`src/rtl/mem_write_monitor.sv`:
```
// mem_write_monitor
// End-of-test monitor for the MIPS cores. Snoops the data-memory write port,
// scores up to NUM_CHECKS expected address/data writes (any order, or strict
// ascending order when ORDERED=1), ends the test on a write to FINISH_ADDR,
// enforces a cycle timeout and holds a sticky pass/fail verdict.
//
// Ports:
//   clk, reset           clock and synchronous active-high reset
//   memwrite             data-memory write strobe
//   dataadr, writedata   write address and data
//   chk_en               per-channel enable (static while running)
//   chk_addr, chk_data   expected address/data, channel i at [i*WIDTH +: WIDTH]
//   done, pass           verdict reached / verdict is a pass
//   fail_code, fail_idx  failure reason (1 mismatch, 2 order, 3 missing,
//                        4 timeout) and offending channel
//   hit_mask             channels hit with correct data
//   cycle_cnt, wr_cnt    saturating RUN cycle and write counters
module mem_write_monitor #(
  parameter int               WIDTH       = 32,
  parameter int               NUM_CHECKS  = 4,
  parameter logic [WIDTH-1:0] FINISH_ADDR = 'h4C,
  parameter int               TIMEOUT     = 100000,
  parameter bit               ORDERED     = 1'b0,
  parameter int               CNT_W       = 32
) (
  input  logic                        clk,
  input  logic                        reset,
  input  logic                        memwrite,
  input  logic [WIDTH-1:0]            dataadr,
  input  logic [WIDTH-1:0]            writedata,
  input  logic [NUM_CHECKS-1:0]       chk_en,
  input  logic [NUM_CHECKS*WIDTH-1:0] chk_addr,
  input  logic [NUM_CHECKS*WIDTH-1:0] chk_data,
  output logic                        done,
  output logic                        pass,
  output logic [2:0]                  fail_code,
  output logic [3:0]                  fail_idx,
  output logic [NUM_CHECKS-1:0]       hit_mask,
  output logic [CNT_W-1:0]            cycle_cnt,
  output logic [CNT_W-1:0]            wr_cnt
);

  typedef enum logic [1:0] {S_RUN, S_PASS, S_FAIL} state_e;

  localparam logic [2:0] CODE_NONE     = 3'd0;
  localparam logic [2:0] CODE_MISMATCH = 3'd1;
  localparam logic [2:0] CODE_ORDER    = 3'd2;
  localparam logic [2:0] CODE_MISSING  = 3'd3;
  localparam logic [2:0] CODE_TIMEOUT  = 3'd4;

  state_e                state_q, state_d;
  logic                  pass_q, pass_d;
  logic [2:0]            code_q, code_d;
  logic [3:0]            idx_q, idx_d;
  logic [NUM_CHECKS-1:0] hit_mask_q, hit_mask_d;
  logic [CNT_W-1:0]      cycle_cnt_q, cycle_cnt_d;
  logic [CNT_W-1:0]      wr_cnt_q, wr_cnt_d;

  // Per-channel address match (only on real writes) and data compare.
  logic [NUM_CHECKS-1:0] addr_hit;
  logic [NUM_CHECKS-1:0] data_ok;

  generate
    for (genvar gi = 0; gi < NUM_CHECKS; gi++) begin : g_chk
      assign addr_hit[gi] = memwrite && chk_en[gi] &&
                            (dataadr == chk_addr[gi*WIDTH +: WIDTH]);
      assign data_ok[gi]  = (writedata == chk_data[gi*WIDTH +: WIDTH]);
    end
  endgenerate

  // Scoring of this cycle's write. Channels are walked in ascending order so
  // that a lower channel hit in this same cycle already counts as "earlier"
  // for the ordering rule, and the first offender found is the lowest index.
  logic [NUM_CHECKS-1:0] hit_new;
  logic                  prefix_ok;
  logic                  mis_found, ord_found, miss_found;
  logic [3:0]            mis_idx, ord_idx, miss_idx;

  always_comb begin
    hit_new    = hit_mask_q;
    prefix_ok  = 1'b1;
    mis_found  = 1'b0;
    mis_idx    = '0;
    ord_found  = 1'b0;
    ord_idx    = '0;
    miss_found = 1'b0;
    miss_idx   = '0;
    for (int i = 0; i < NUM_CHECKS; i++) begin
      if (addr_hit[i]) begin
        if (!data_ok[i]) begin
          if (!mis_found) begin
            mis_found = 1'b1;
            mis_idx   = 4'(i);
          end
        end else if (ORDERED && !prefix_ok) begin
          if (!ord_found) begin
            ord_found = 1'b1;
            ord_idx   = 4'(i);
          end
        end else begin
          hit_new[i] = 1'b1;
        end
      end
      prefix_ok = prefix_ok && (!chk_en[i] || hit_new[i]);
    end
    // Lowest enabled channel still unhit, for the missing-check verdict.
    for (int i = NUM_CHECKS - 1; i >= 0; i--) begin
      if (chk_en[i] && !hit_new[i]) begin
        miss_found = 1'b1;
        miss_idx   = 4'(i);
      end
    end
  end

  logic finish_wr;
  logic timeout_hit;
  assign finish_wr   = memwrite && (dataadr == FINISH_ADDR);
  assign timeout_hit = (cycle_cnt_q == CNT_W'(TIMEOUT - 1));

  always_comb begin
    state_d     = state_q;
    pass_d      = pass_q;
    code_d      = code_q;
    idx_d       = idx_q;
    hit_mask_d  = hit_mask_q;
    cycle_cnt_d = cycle_cnt_q;
    wr_cnt_d    = wr_cnt_q;
    if (state_q == S_RUN) begin
      if (cycle_cnt_q != '1) cycle_cnt_d = cycle_cnt_q + CNT_W'(1);
      if (memwrite && (wr_cnt_q != '1)) wr_cnt_d = wr_cnt_q + CNT_W'(1);
      hit_mask_d = hit_new;
      if (mis_found) begin
        state_d = S_FAIL;
        code_d  = CODE_MISMATCH;
        idx_d   = mis_idx;
      end else if (ord_found) begin
        state_d = S_FAIL;
        code_d  = CODE_ORDER;
        idx_d   = ord_idx;
      end else if (finish_wr) begin
        if (!miss_found) begin
          state_d = S_PASS;
          pass_d  = 1'b1;
          code_d  = CODE_NONE;
          idx_d   = '0;
        end else begin
          state_d = S_FAIL;
          code_d  = CODE_MISSING;
          idx_d   = miss_idx;
        end
      end else if (timeout_hit) begin
        state_d = S_FAIL;
        code_d  = CODE_TIMEOUT;
        idx_d   = '0;
      end
    end
  end

  always_ff @(posedge clk) begin
    if (reset) begin
      state_q     <= S_RUN;
      pass_q      <= 1'b0;
      code_q      <= CODE_NONE;
      idx_q       <= '0;
      hit_mask_q  <= '0;
      cycle_cnt_q <= '0;
      wr_cnt_q    <= '0;
    end else begin
      state_q     <= state_d;
      pass_q      <= pass_d;
      code_q      <= code_d;
      idx_q       <= idx_d;
      hit_mask_q  <= hit_mask_d;
      cycle_cnt_q <= cycle_cnt_d;
      wr_cnt_q    <= wr_cnt_d;
    end
  end

  assign done      = (state_q != S_RUN);
  assign pass      = pass_q;
  assign fail_code = code_q;
  assign fail_idx  = idx_q;
  assign hit_mask  = hit_mask_q;
  assign cycle_cnt = cycle_cnt_q;
  assign wr_cnt    = wr_cnt_q;

endmodule

```
`config.mk`:
```
export PLATFORM = asap7
export DESIGN_NAME = mem_write_monitor
export DESIGN_NICKNAME = d
export VERILOG_FILES = /design/src/rtl/mem_write_monitor.sv
export SDC_FILE = /design/constraint.sdc
export NUM_CORES = 1
export LEC_CHECK = 0
export ABC_AREA = 0
export ABC_CLOCK_PERIOD_IN_PS = 300
export BUFFER_PORTS_ARGS = -buffer_cell BUFx2_ASAP7_75t_R
export CORE_UTILIZATION = 30
export CORNER = BC
export DETAILED_ROUTE_END_ITERATION = 12
export GPL_TIMING_DRIVEN = 1
export PLACE_DENSITY = 0.64
export REMOVE_ABC_BUFFERS = 1
export SYNTH_ARGS = -nofsm -noshare
export SYNTH_HDL_FRONTEND = slang
export SYNTH_SLANG_ARGS = --single-unit
```
`constraint.sdc`:
```
# times in ps, capacitances in fF
create_clock -name clk -period 300 [get_ports clk]
set_input_delay 60 -clock clk [delete_from_list [all_inputs] [get_ports clk]]
set_output_delay 60 -clock clk [all_outputs]
set_load 2 [all_outputs]
```
Word level (Yosys, flattened, before mapping)
Cells that the tools add are included.

word-level totals
  logic and storage cells = 93
  bits in registers = 78

operators by class
  reductions and logical operators = 25
  add/sub/neg operators = 2
  muxes and demuxes = 45
  bitwise operators = 2
  equal/unequal tests = 12

operators by type and width
  cell                                             number
  == test 32 bit                                   8
  adder 32 x 1 -> 32 bit, second input constant    2
  inequality test 32 bit, second input constant    2
  2-to-1 mux 4 bit                                 13
  == test 32 x 17 -> 1 bit, second input constant  1
  == test 32 x 7 -> 1 bit, second input constant   1
  2-to-1 mux 1 bit                                 23
  logical AND 1 bit                                14
  2-to-1 mux 2 bit                                 6
  2-to-1 mux 3 bit                                 3
  AND reduction 2 bit                              3
  zero test 1 bit                                  4
  AND reduction 4 bit                              1
  nonzero test 3 bit                               1
  zero test 2 bit                                  1
  NOT 1 bit                                        2
  nonzero test 2 bit                               1

Longest topological paths before layout
Gate-level depths: netlist of run 1.

  depth in word-level cells = 13
  depth in mapped cells = 10
  mapped depth without buffers = 9

Worst setup path before layout of run 1
Ideal clock, no wire load.

  path kind = input -> register
  from = in dataadr[16]
  to = reg code_q[1] (netlist: fail_code[1])
  slack = -4.1 ps
  data arrival time = 294.0 ps
  stages = 10
  library setup time = 10.1 ps
  path buffers = 1
  cells stage by stage = BUFx3 XOR2x2 OR4x1 OR5x1 OR4x1 OR4x1 AO21x1 OR3x1 AO21x1 OA211x2

on the way
  word-level cells in the longest chain between the ends = 12
  elaborated cells between the ends (all ways) = 38

RTL lines
  item                            line  RTL
  start: declaration              29    input logic [WIDTH-1:0] dataadr,
  == test 32 bit                  66    (dataadr == chk_addr[gi*WIDTH +: WIDTH]);
  logical AND 1 bit               65    assign addr_hit[gi] = memwrite && chk_en[gi] &&
  2-to-1 mux 1 bit                89    if (addr_hit[i]) begin
  zero test 1 bit                 108   if (chk_en[i] && !hit_new[i]) begin
  logical AND 1 bit               108
  2-to-1 mux 1 bit (4 in series)  108
  2-to-1 mux 2 bit                141   if (!miss_found) begin
  2-to-1 mux 3 bit                140   end else if (finish_wr) begin
  2-to-1 mux 3 bit                132   if (mis_found) begin
  end signal: assignment          171   code_q <= code_d;
  end: declaration                53    logic [2:0] code_q, code_d;

Parallel ways exist; a longest one is shown, timed or not.
A chain may end at the register's enable or synchronous reset.

Final worst setup path of run 1
  from = reg wr_cnt_q[15] (netlist: wr_cnt[15])
  to = reg wr_cnt_q[20] (netlist: wr_cnt[20])

on the way
  word-level cells in the longest chain between the ends = 3
  elaborated cells between the ends (all ways) = 4

RTL lines
  item                                                            line  RTL
  start: declaration                                              57    logic [CNT_W-1:0] wr_cnt_q, wr_cnt_d;
  start signal: assignment                                        175   wr_cnt_q <= wr_cnt_d;
  branches (longest 3 deep; another with adder 32 x 1 -> 32 bit)  -

Several ways; the timed one is not identified.

==> results of run 1 <==
[cell type report]
| type | count | area share |
|---|---|---|
| Clock inverter | 3 | 0.00170 |
| Timing Repair Buffer | 579 | 0.255 |
| Clock buffer | 13 | 0.0137 |
| Inverter | 191 | 0.0466 |
| Tap cell | 152 | 0.0246 |
| Sequential cell | 76 | 0.123 |
| Multi-Input combinational cell | 795 | 0.535 |
| Tie cell | 2 | 0.000485 |
[cells in the mapped netlist, drive strengths merged (2+ instances only)]
master	count	area, um^2
XNOR2	36	5.77
AND4	18	1.84
OAI22	23	3.35
NOR3	6	0.962
XOR2	160	25.7
OR5	42	4.90
OA211	9	1.05
AO21	16	1.40
AO222	5	0.875
AND5	4	0.467
DFFHQN	76	22.2
AND2	47	4.11
OR2	22	1.92
AND3	41	3.59
NAND2	37	3.24
NOR2	26	2.27
OR3	48	4.23
OAI21	18	2.10
OA31	2	0.437
OA21	14	1.43
AO221	22	3.21
AOI211	2	0.350
AOI21	5	0.583
BUF	28	2.22
OR4	93	9.49
INV	191	8.40
AO22	95	12.5
[through the flow]
| step | area [um^2] | util | setup slack (ps) | hold slack, ps |
|---|---|---|---|---|
| 3_5_place_dp | 178 | 0.418 | -28.3 | 37.7 |
| 5_1_grt | 180 | 0.425 | 1.21 | 27.8 |
| 4_1_cts | 180 | 0.425 | 7.70 | 29.1 |
| 2_1_floorplan | 127 | - | -12.7 | 35.0 |
| 3_3_place_gp | 178 | 0.418 | -26.6 | 36.9 |
| 6_report | 180 | 0.425 | 9.66 | 30.2 |
[layer usage]
| metal | track usage | up-vias | part of all wire |
|---|---|---|---|
| M7 | 0 | - | 0 |
| M6 | 0 | 6 | 0.0012 |
| M5 | 0.0384 | 10 | 0.064 |
| M4 | 0.0665 | 329 | 0.16 |
| M3 | 0.223 | 1233 | 0.44 |
| M2 | 0.240 | 6936 | 0.33 |
| M1 | - | 5045 | - |
[worst max-delay path, stage by stage, from the launching register on]
cell	delay (ps)
DFFHQNx1	45
OR5x1	44
OR4x1	35
OR4x1	37
OAI21x1	18
OR3x2	23
OR3x1	23
OR3x1	21
OR2x2	18
AND3x1	18
[flip-flops by register name (all words and copies together) (netlist names)]
| signal | count |
|---|---|
| wr_cnt | 32 |
| fail_idx | 2 |
| pass | 1 |
| state_q | 2 |
| fail_code | 3 |
| cycle_cnt | 32 |
| hit_mask | 4 |
[kinds of logic (layout without fill, tap and decap cells)]
family,count (synthesis),after routing,synth area share
AO/OA/AOI/OAI,214,214,0.215
buffers and inverters,219,786,0.0821
AND/OR/NAND/NOR,385,385,0.288
flip-flops,76,76,0.171
other,1,2,0.000338
XOR/XNOR,196,196,0.243
[power by group]
part / leakage [nW] / internal (mW) / switching [mW]
combinational: 106 / 0.329 / 0.225
sequential: 12.5 / 0.382 / 0.00146
clock: 2.53 / 0.234 / 0.158
total: 121 / 0.945 / 0.384
[worst paths after layout]
kind	startpoint	end	slack, ps	cells past startpoint
worst max-delay path	wr_cnt[15]	wr_cnt[20]	10	9
worst min-delay path	reset	wr_cnt[21]	30	2
worst max register to register	wr_cnt[15]	wr_cnt[20]	10	9
worst min register to register	pass	pass	37	1
==> reports/qor.txt, run 1 <==
Die ar.: 518 um^2
Layout cell share with drive strength beyond 1: 0.541
Effective utilization at floorplan: 0.305
Slew HR: 0.750
Library cell used as clock root buffer: BUFx4
Core area: 424 um^2
Number of levels the H-tree was split into: 3
Gate Count Post-Synth: 1091
Drt first pass iters: 6
Max-slew violation total from the final report: 0
Synth warn: 1
Width of the die: 22.8 um
Leak pwr: 121 nW
Primary FF master, synth: DFFHQNx1
Count of input and output buffers: 401
RSZ-0062 raised after global routing: no
Post-route clock period utilization: 0.968
Critical path peak fanout: 7
Maximum clock skew at final layout: 3.74 ps
Most common cell after layout, fill and taps aside: BUFx2
Register cell area after layout: 22.2 um^2
Status: finished, final reports clean
Clock latency on the worst-skew pair: 50 ps
Routed wire length: 5080 um
Number of buffers created by CTS: 9
Row count: 76
CP arrival: 332 ps
GRT overflow: 0
Kind of capture point of the worst setup path: register
Number of hold violations in the final report: 0
Required time at the worst-slack endpoint: 342 ps
Routed M4 length: 816 um
Most used cells in the layout excluding fill and tap cells: 401 x BUFx2, 188 x INVx1, 160 x XOR2x2
Sequential share of the synthesized area: 0.171
TritonCTS sink count: 76
Detailed placement HPWL: 4490 um
Maximum clock path buffer count: 2
Setup total negative slack: 0 ps
Tot Pwr: 1.33 mW
Netlist area before placement: 129 um^2
Power Dens Cells: 7370 nW/um^2
Setup-failing EPs final: 0
Max Freq: 3.44 GHz
Number of setup buffers added after CTS: 0
Routability cong.: 0.720
VDD IR max: 3000 uV
Global-route wire length before repair: 7280 um
Routed wire length per instance: 2.81 um
Final critical-path required period: 290 ps
CP Launch Type: register
Vias post-DR: 13600
Number of inserted diodes: 0
Resized cells post-CTS: 0
Syn_area_per_cell: 0.119 um^2
Filler Cell Count: 2155
M3 wire len: 2250 um
Number of nets at the end of the flow: 1981
Cell Count, Final, Fillers Out: 1811
Flip-flop and latch count after synthesis: 76
# placed instances: 1795
Worst min-delay path category: in2reg
M2 routed wirelength after detailed routing: 1690 um
Global-route usage over all layers: 0.116
Largest net degree at the start of global routing: 38
DR vias/cell: 7.49
Die Span Y: 22.8 um
Library cells used by synthesis: 37
Vias in the first global route: 13100
Share of synthesized flip-flops with an asynchronous set or reset: 0
Max cap viols: 0
Remaining DRCs: 0
Number of top-level pins: 404
Initial DRC Count: 271
Total area of multi-input combinational cells: 96.5 um^2
Antenna Nets Post-Route: 0
Kind of critical path: reg2reg
Number of hold-repair buffers added at the cts stage: 0
Synth-to-layout area growth: 39.4%
Measured slew at the worst slew-check pin: 80.0 ps
Clock tree from TritonCTS: built
Clock-pin slew reported for the worst setup and hold paths after clock tree synthesis: 21 ps
Note: power is estimated with default switching activity, not from simulation.
==> inputs of run 2 (changes only) <==
- ABC_CLOCK_PERIOD_IN_PS: 300 -> 290
- PLACE_DENSITY: 0.64 -> 0.62
- SLEW_MARGIN: not set -> 40
- clock period: 300 -> 290 ps (I/O delays scaled with it)
==> run 2 against run 1 <==
  * Critical path type unchanged
  * Global-route usage barely moved
  * First-iteration DRC count down 14%
  * Die area did not move
  * Largest cell class unchanged
  * Clock skew rose by 0.27 ps
==> reports/qor.txt, run 2 (synthesis results as in run 1) <==
Status: finished, final reports clean
GR Layer Usage M3: 0.232 (+0.00947)
Startpoint of the tightest hold check path: reset
Number of hold-repair buffers added at the cts stage: 0 (unchanged)
Synth-to-layout area growth: 40.5%
Top Usage Layer GRT: M2
Filler Cell Count: 2139 (-0.74%)
Final critical-path required period: 277 ps (-13.4 ps)
Initial DRC Count: 232 (-14%)
Worst reg2reg path startpoint: cycle_cnt[3]
Number of buffers created by CTS: 9 (unchanged)
Max-slew violation total from the final report: 0 (unchanged)
Width of the die: 22.8 um (unchanged)
RSZ-0062 raised after global routing: no
Slew HR: 0.797 (+0.0469)
CP Launch Type: register
Worst min-delay path category: in2reg
Measured slew at the worst slew-check pin: 65.0 ps (-15.0 ps)
Number of nets at the end of the flow: 2017 (+1.8%)
Most used cells in the layout excluding fill and tap cells: 401 x BUFx2, 205 x BUFx3, 188 x INVx1
GRT overflow: 0 (unchanged)
Cell Count, Final, Fillers Out: 1846 (+1.9%)
Switching Fraction: 0.314 (+0.0249)
Internal power of the cells: 0.847 mW (-10%)
Final standard cell area without fillers: 182 um^2 (+0.74%)
Cells on worst reg2reg path: 8 (-1)
Number of levels the H-tree was split into: 3 (unchanged)
Required time at the worst-slack endpoint: 331 ps (-11 ps)
Post-route clock period utilization: 0.955 (-0.0127)
Effective utilization at floorplan: 0.305 (unchanged)
Vias in the first global route: 12800 (-1.7%)
Power spent charging and discharging nets: 0.388 mW (+0.95%)
DR vias/cell: 7.42 (-0.88%)
Row count: 76 (unchanged)
Global-route usage over all layers: 0.116 (+0.000474)
Die ar.: 518 um^2 (unchanged)
Number of inserted diodes: 0 (unchanged)
VDD IR max: 3080 uV (+2.5%)
Count of input and output buffers: 401 (unchanged)
Maximum clock skew at final layout: 4.00 ps (+0.266 ps)
TritonCTS sink count: 76 (unchanged)
Library cell used as clock root buffer: BUFx4
Max Freq: 3.61 GHz (+4.8%)
Number of top-level pins: 404 (unchanged)
Clock-pin slew reported for the worst setup and hold paths after clock tree synthesis: 19 ps (-2 ps)
Post-placement setup slack: -32.5 ps (-4.23 ps)
Routed wire length per instance: 2.79 um (-0.74%)
Number of hold violations in the final report: 0 (unchanged)
Setup WS post-layout: 13.0 ps (+3.35 ps)
Detailed placement HPWL: 4580 um (+2.1%)
Core area: 424 um^2 (unchanged)
Relative contribution of the clock network to total power: 0.210 (-0.085)
Most common cell after layout, fill and taps aside: BUFx2
Leak pwr: 123 nW (+1.5%)
Clock latency on the worst-skew pair: 49 ps (about the same)
Largest net degree at the start of global routing: 35 (-7.9%)
Critical path startpoint: cycle_cnt[3]
Layout cell share with drive strength beyond 1: 0.551 (+0.00948)
Maximum clock path buffer count: 2 (unchanged)
Kind of critical path: reg2reg
Setup-failing EPs final: 0 (unchanged)
Global-route wire length before repair: 7330 um (+0.69%)
WHS Path Cells: 2 (unchanged)
Routed wire length: 5140 um (+1.2%)
Instance area after placement: 180 um^2 (+1.4%)
Remaining DRCs: 0 (unchanged)
Share of total power in sequential cells: 0.321 (+0.033)
Drt first pass iters: 5 (-1)
GR Util M2: 0.245 (+0.00477)
M4 track demand over resource in global routing: 0.0643 (-0.00220)
CP arrival: 318 ps (-14 ps)
# placed instances: 1831 (+2.0%)
Antenna Nets Post-Route: 0 (unchanged)
Routability cong.: 0.684 (-5.0%)
Vias post-DR: 13700 (+1.0%)
Resized cells post-CTS: 0 (unchanged)
Die Span Y: 22.8 um (unchanged)
Clock tree from TritonCTS: built
R2r setup slk: 13 ps (+3 ps)
Kind of capture point of the worst setup path: register
Power Dens Cells: 6800 nW/um^2 (-7.7%)
Max cap viols: 0 (unchanged)
Combinational power share: 0.469 (+0.052)
Critical path peak fanout: 8 (+1)
Number of setup buffers added after CTS: 0 (unchanged)
[run 2: cell type report]
class	instances	area [um^2]	share of cell area
Inverter	191	8.40	0.0462
Clock buffer	10	1.15	0.00634
Multi-Input combinational cell	795	96.5	0.531
Sequential cell	76	22.2	0.122
Timing Repair Buffer	615	48.5	0.267
Clock inverter	5	0.437	0.00241
Tie cell	2	0.0875	0.000482
Tap cell	152	4.43	0.0244
[run 2: worst paths after layout]
path,endpoint
setup / recovery,cycle_cnt[2]
hold / removal,wr_cnt[21]
setup reg to reg,cycle_cnt[2]
hold reg to reg,pass
[run 2: power groups by stage]
stage | sequential (mW) | combinational (mW) | clock [mW]
4_1_cts | 0.397 | 0.573 | 0.264
2_1_floorplan | 0.413 | 0.294 | 0
3_3_place_gp | 0.412 | 0.571 | 0
5_1_grt | 0.396 | 0.594 | 0.275
3_5_place_dp | 0.412 | 0.572 | 0
6_report | 0.397 | 0.579 | 0.260
[run 2: per-layer routing]
layer / wire length (um) / vias to the layer above / share of wire
M7: 0 / - / 0
M6: 0 / 2 / 0
M5: 254 / 2 / 0.049
M4: 794 / 301 / 0.15
M3: 2350 / 1251 / 0.46
M2: 1740 / 7028 / 0.34
M1: - / 5116 / -
[run 2: worst max-delay path, stage by stage, from the launching register on]
cell and delay, ps:
DFFHQNx1 40, OR5x1 42, OR5x1 38, OR4x1 33, OAI21x1 29, BUFx3 26, OR3x1 21, XNOR2x2 23
AND2x2 14
[run 2: through the flow]
| step | TNS, ps | utilization | total power, mW | hold WS (ps) |
|---|---|---|---|---|
| after CTS | 0 | 0.428 | 1.23 | 29.8 |
| final | 0 | 0.428 | 1.24 | 31.8 |
| after global routing | 0 | 0.428 | 1.27 | 28.6 |
| after floorplan | -130 | - | 0.707 | 35.0 |
| after global placement | -188 | 0.424 | 0.983 | 37.2 |
| after detailed placement | -195 | 0.424 | 0.984 | 37.8 |
==> inputs of run 3 (changes only) <==
- SETUP_SLACK_MARGIN: not set -> 50.0
==> run 3 against run 2 <==
  * Via count rose by 2.2%
  * Clock power barely moved
  * Wire length rose by 1.6%
  * Cell area rose by 4.9%
  * Die area did not move
  * Maximum frequency rose by 7.3%
  * Setup slack improved by 19 ps
  * Global-route usage rose by 0.15 points
  * Sequential power barely moved
  * Critical endpoint is now cycle_cnt[27]
==> reports/qor.txt, run 3 (synthesis results as in run 1) <==
Status: finished, final reports clean
Number of nets at the end of the flow: 2074 (+2.8%)
Max-slew violation total from the final report: 0 (unchanged)
Width of the die: 22.8 um (unchanged)
Measured slew at the worst slew-check pin: 63.4 ps (-1.54 ps)
Maximum clock skew at final layout: 4.09 ps (+0.0907 ps)
Layout cell share with drive strength beyond 1: 0.574 (+0.0232)
RSZ-0062 raised after global routing: yes
Die ar.: 518 um^2 (unchanged)
Final standard cell area without fillers: 191 um^2 (+4.9%)
Vias post-DR: 14000 (+2.2%)
Global-route wire length before repair: 7420 um (+1.3%)
Leak pwr: 136 nW (+10%)
Final Core Density: 0.449 (+0.0210)
Minimum hold slack: 31.7 ps (-0.0463 ps)
Clock-pin slew reported for the worst setup and hold paths after clock tree synthesis: 19 ps (about the same)
Max Freq: 3.87 GHz (+7.3%)
Routability cong.: 0.684 (unchanged)
Most used cells in the layout excluding fill and tap cells: 362 x BUFx2, 256 x BUFx3, 177 x INVx1
M2 routed wirelength after detailed routing: 1730 um (-0.52%)
Critical path startpoint: cycle_cnt[3]
Number of hold-repair buffers added at the cts stage: 0 (unchanged)
Setup-failing EPs final: 0 (unchanged)
Critical path peak fanout: 8 (unchanged)
Clock tree from TritonCTS: built
Max cap viols: 0 (unchanged)
Routed wire length: 5230 um (+1.6%)
Worst reg2reg path startpoint: cycle_cnt[3]
Vias in the first global route: 13100 (+2.3%)
Worst min-delay path category: in2reg
Cells on worst reg2reg path: 9 (+1)
Number of inserted diodes: 0 (unchanged)
Filler Cell Count: 2133 (-0.28%)
Required time at the worst-slack endpoint: 330 ps (about the same)
Number of top-level pins: 404 (unchanged)
Highest metal layer with signal wires: M6
Remaining DRCs: 0 (unchanged)
Register cell area after layout: 22.2 um^2 (unchanged)
VDD IR max: 3080 uV (+0.14%)
Slew HR: 0.802 (+0.00481)
Routed M4 length: 827 um (+4.2%)
Number of levels the H-tree was split into: 3 (unchanged)
Library cell used as clock root buffer: BUFx4
CP Capture Point: cycle_cnt[27]
Crit Reg-Reg Endpoint: cycle_cnt[27]
Startpoint of the tightest hold check path: reset
Largest net degree at the start of global routing: 35 (unchanged)
Number of buffers created by CTS: 9 (unchanged)
M3 wire len: 2400 um (+2.0%)
GRT overflow: 0 (unchanged)
Clock latency on the worst-skew pair: 49 ps (about the same)
R2r setup slk: 32 ps (+19 ps)
TritonCTS sink count: 76 (unchanged)
Synth-to-layout area growth: 47.4%
Final critical-path required period: 258 ps (-18.8 ps)
CP Launch Type: register
Power Dens Cells: 6610 nW/um^2 (-2.7%)
Effective utilization at floorplan: 0.305 (unchanged)
Most common cell after layout, fill and taps aside: BUFx2
Initial DRC Count: 201 (-13%)
DR vias/cell: 7.36 (-0.83%)
Drt first pass iters: 4 (-1)
CP arrival: 298 ps (-19 ps)
Maximum clock path buffer count: 2 (unchanged)
Detailed placement HPWL: 4580 um (unchanged)
Kind of critical path: reg2reg
Routed wire length per instance: 2.75 um (-1.4%)
Global-route usage over all layers: 0.118 (+0.00146)
Core area: 424 um^2 (unchanged)
Row count: 76 (unchanged)
Antenna Nets Post-Route: 0 (unchanged)
Number of hold violations in the final report: 0 (unchanged)
Die Span Y: 22.8 um (unchanged)
Count of input and output buffers: 401 (unchanged)
Post-route clock period utilization: 0.890 (-0.0648)
Kind of capture point of the worst setup path: register
Instance area after placement: 180 um^2 (unchanged)
Total area of multi-input combinational cells: 96.6 um^2 (+0.17%)
## run 3: layer usage
layer,GRT usage,up-vias
M1,-,5230
M2,0.246,7143
M3,0.236,1332
M4,0.0644,298
M5,0.0262,3
M6,0,0
M7,0,-
## run 3: timing repair
action | in CTS | in global routing
pin swaps | 95 | 55
setup endpoints to repair | 61 | 63
setup buffers | 38 | 19
resized for setup | 109 | 23
## run 3: power by group
part	switching (mW)	internal, mW
Clock	0.150	0.109
Combinational	0.239	0.366
Sequential	0.00117	0.395
## run 3: through the flow
| step | TNS (ps) | cells | total power, mW | setup slack, ps |
|---|---|---|---|---|
| global placement | -188 | 1831 | 0.983 | -31.3 |
| floorplan | -130 | 1064 | 0.707 | -22.7 |
| CTS | 0 | 1884 | 1.25 | 29.1 |
| global route | 0 | 1903 | 1.29 | 25.7 |
| finish | 0 | 1903 | 1.26 | 31.8 |
| detailed placement | -195 | 1831 | 0.984 | -32.5 |
## run 3: layout make-up
class | instances | share of cell area
Tap cell | 152 | 0.0233
Sequential cell | 76 | 0.116
Timing Repair Buffer | 672 | 0.299
Tie cell | 2 | 0.000459
Inverter | 191 | 0.0450
Clock inverter | 5 | 0.00230
Multi-Input combinational cell | 795 | 0.507
Clock buffer | 10 | 0.00604
## run 3: how the worst min path moves through the flow
stage,end,cells past startpoint
after floorplan,pass,1
after global placement,pass,1
after detailed placement,pass,1
after CTS,wr_cnt[21],2
after global routing,wr_cnt[21],2
final,wr_cnt[21],2
## run 3: worst max-delay path, stage by stage (launching register included)
cell	delay, ps
DFFHQNx1	40
OR5x1	37
OR5x1	36
OR4x1	31
OAI21x1	27
OR3x2	23
NOR3x1	11
BUFx3	16
OR3x1	20
INVx1	6
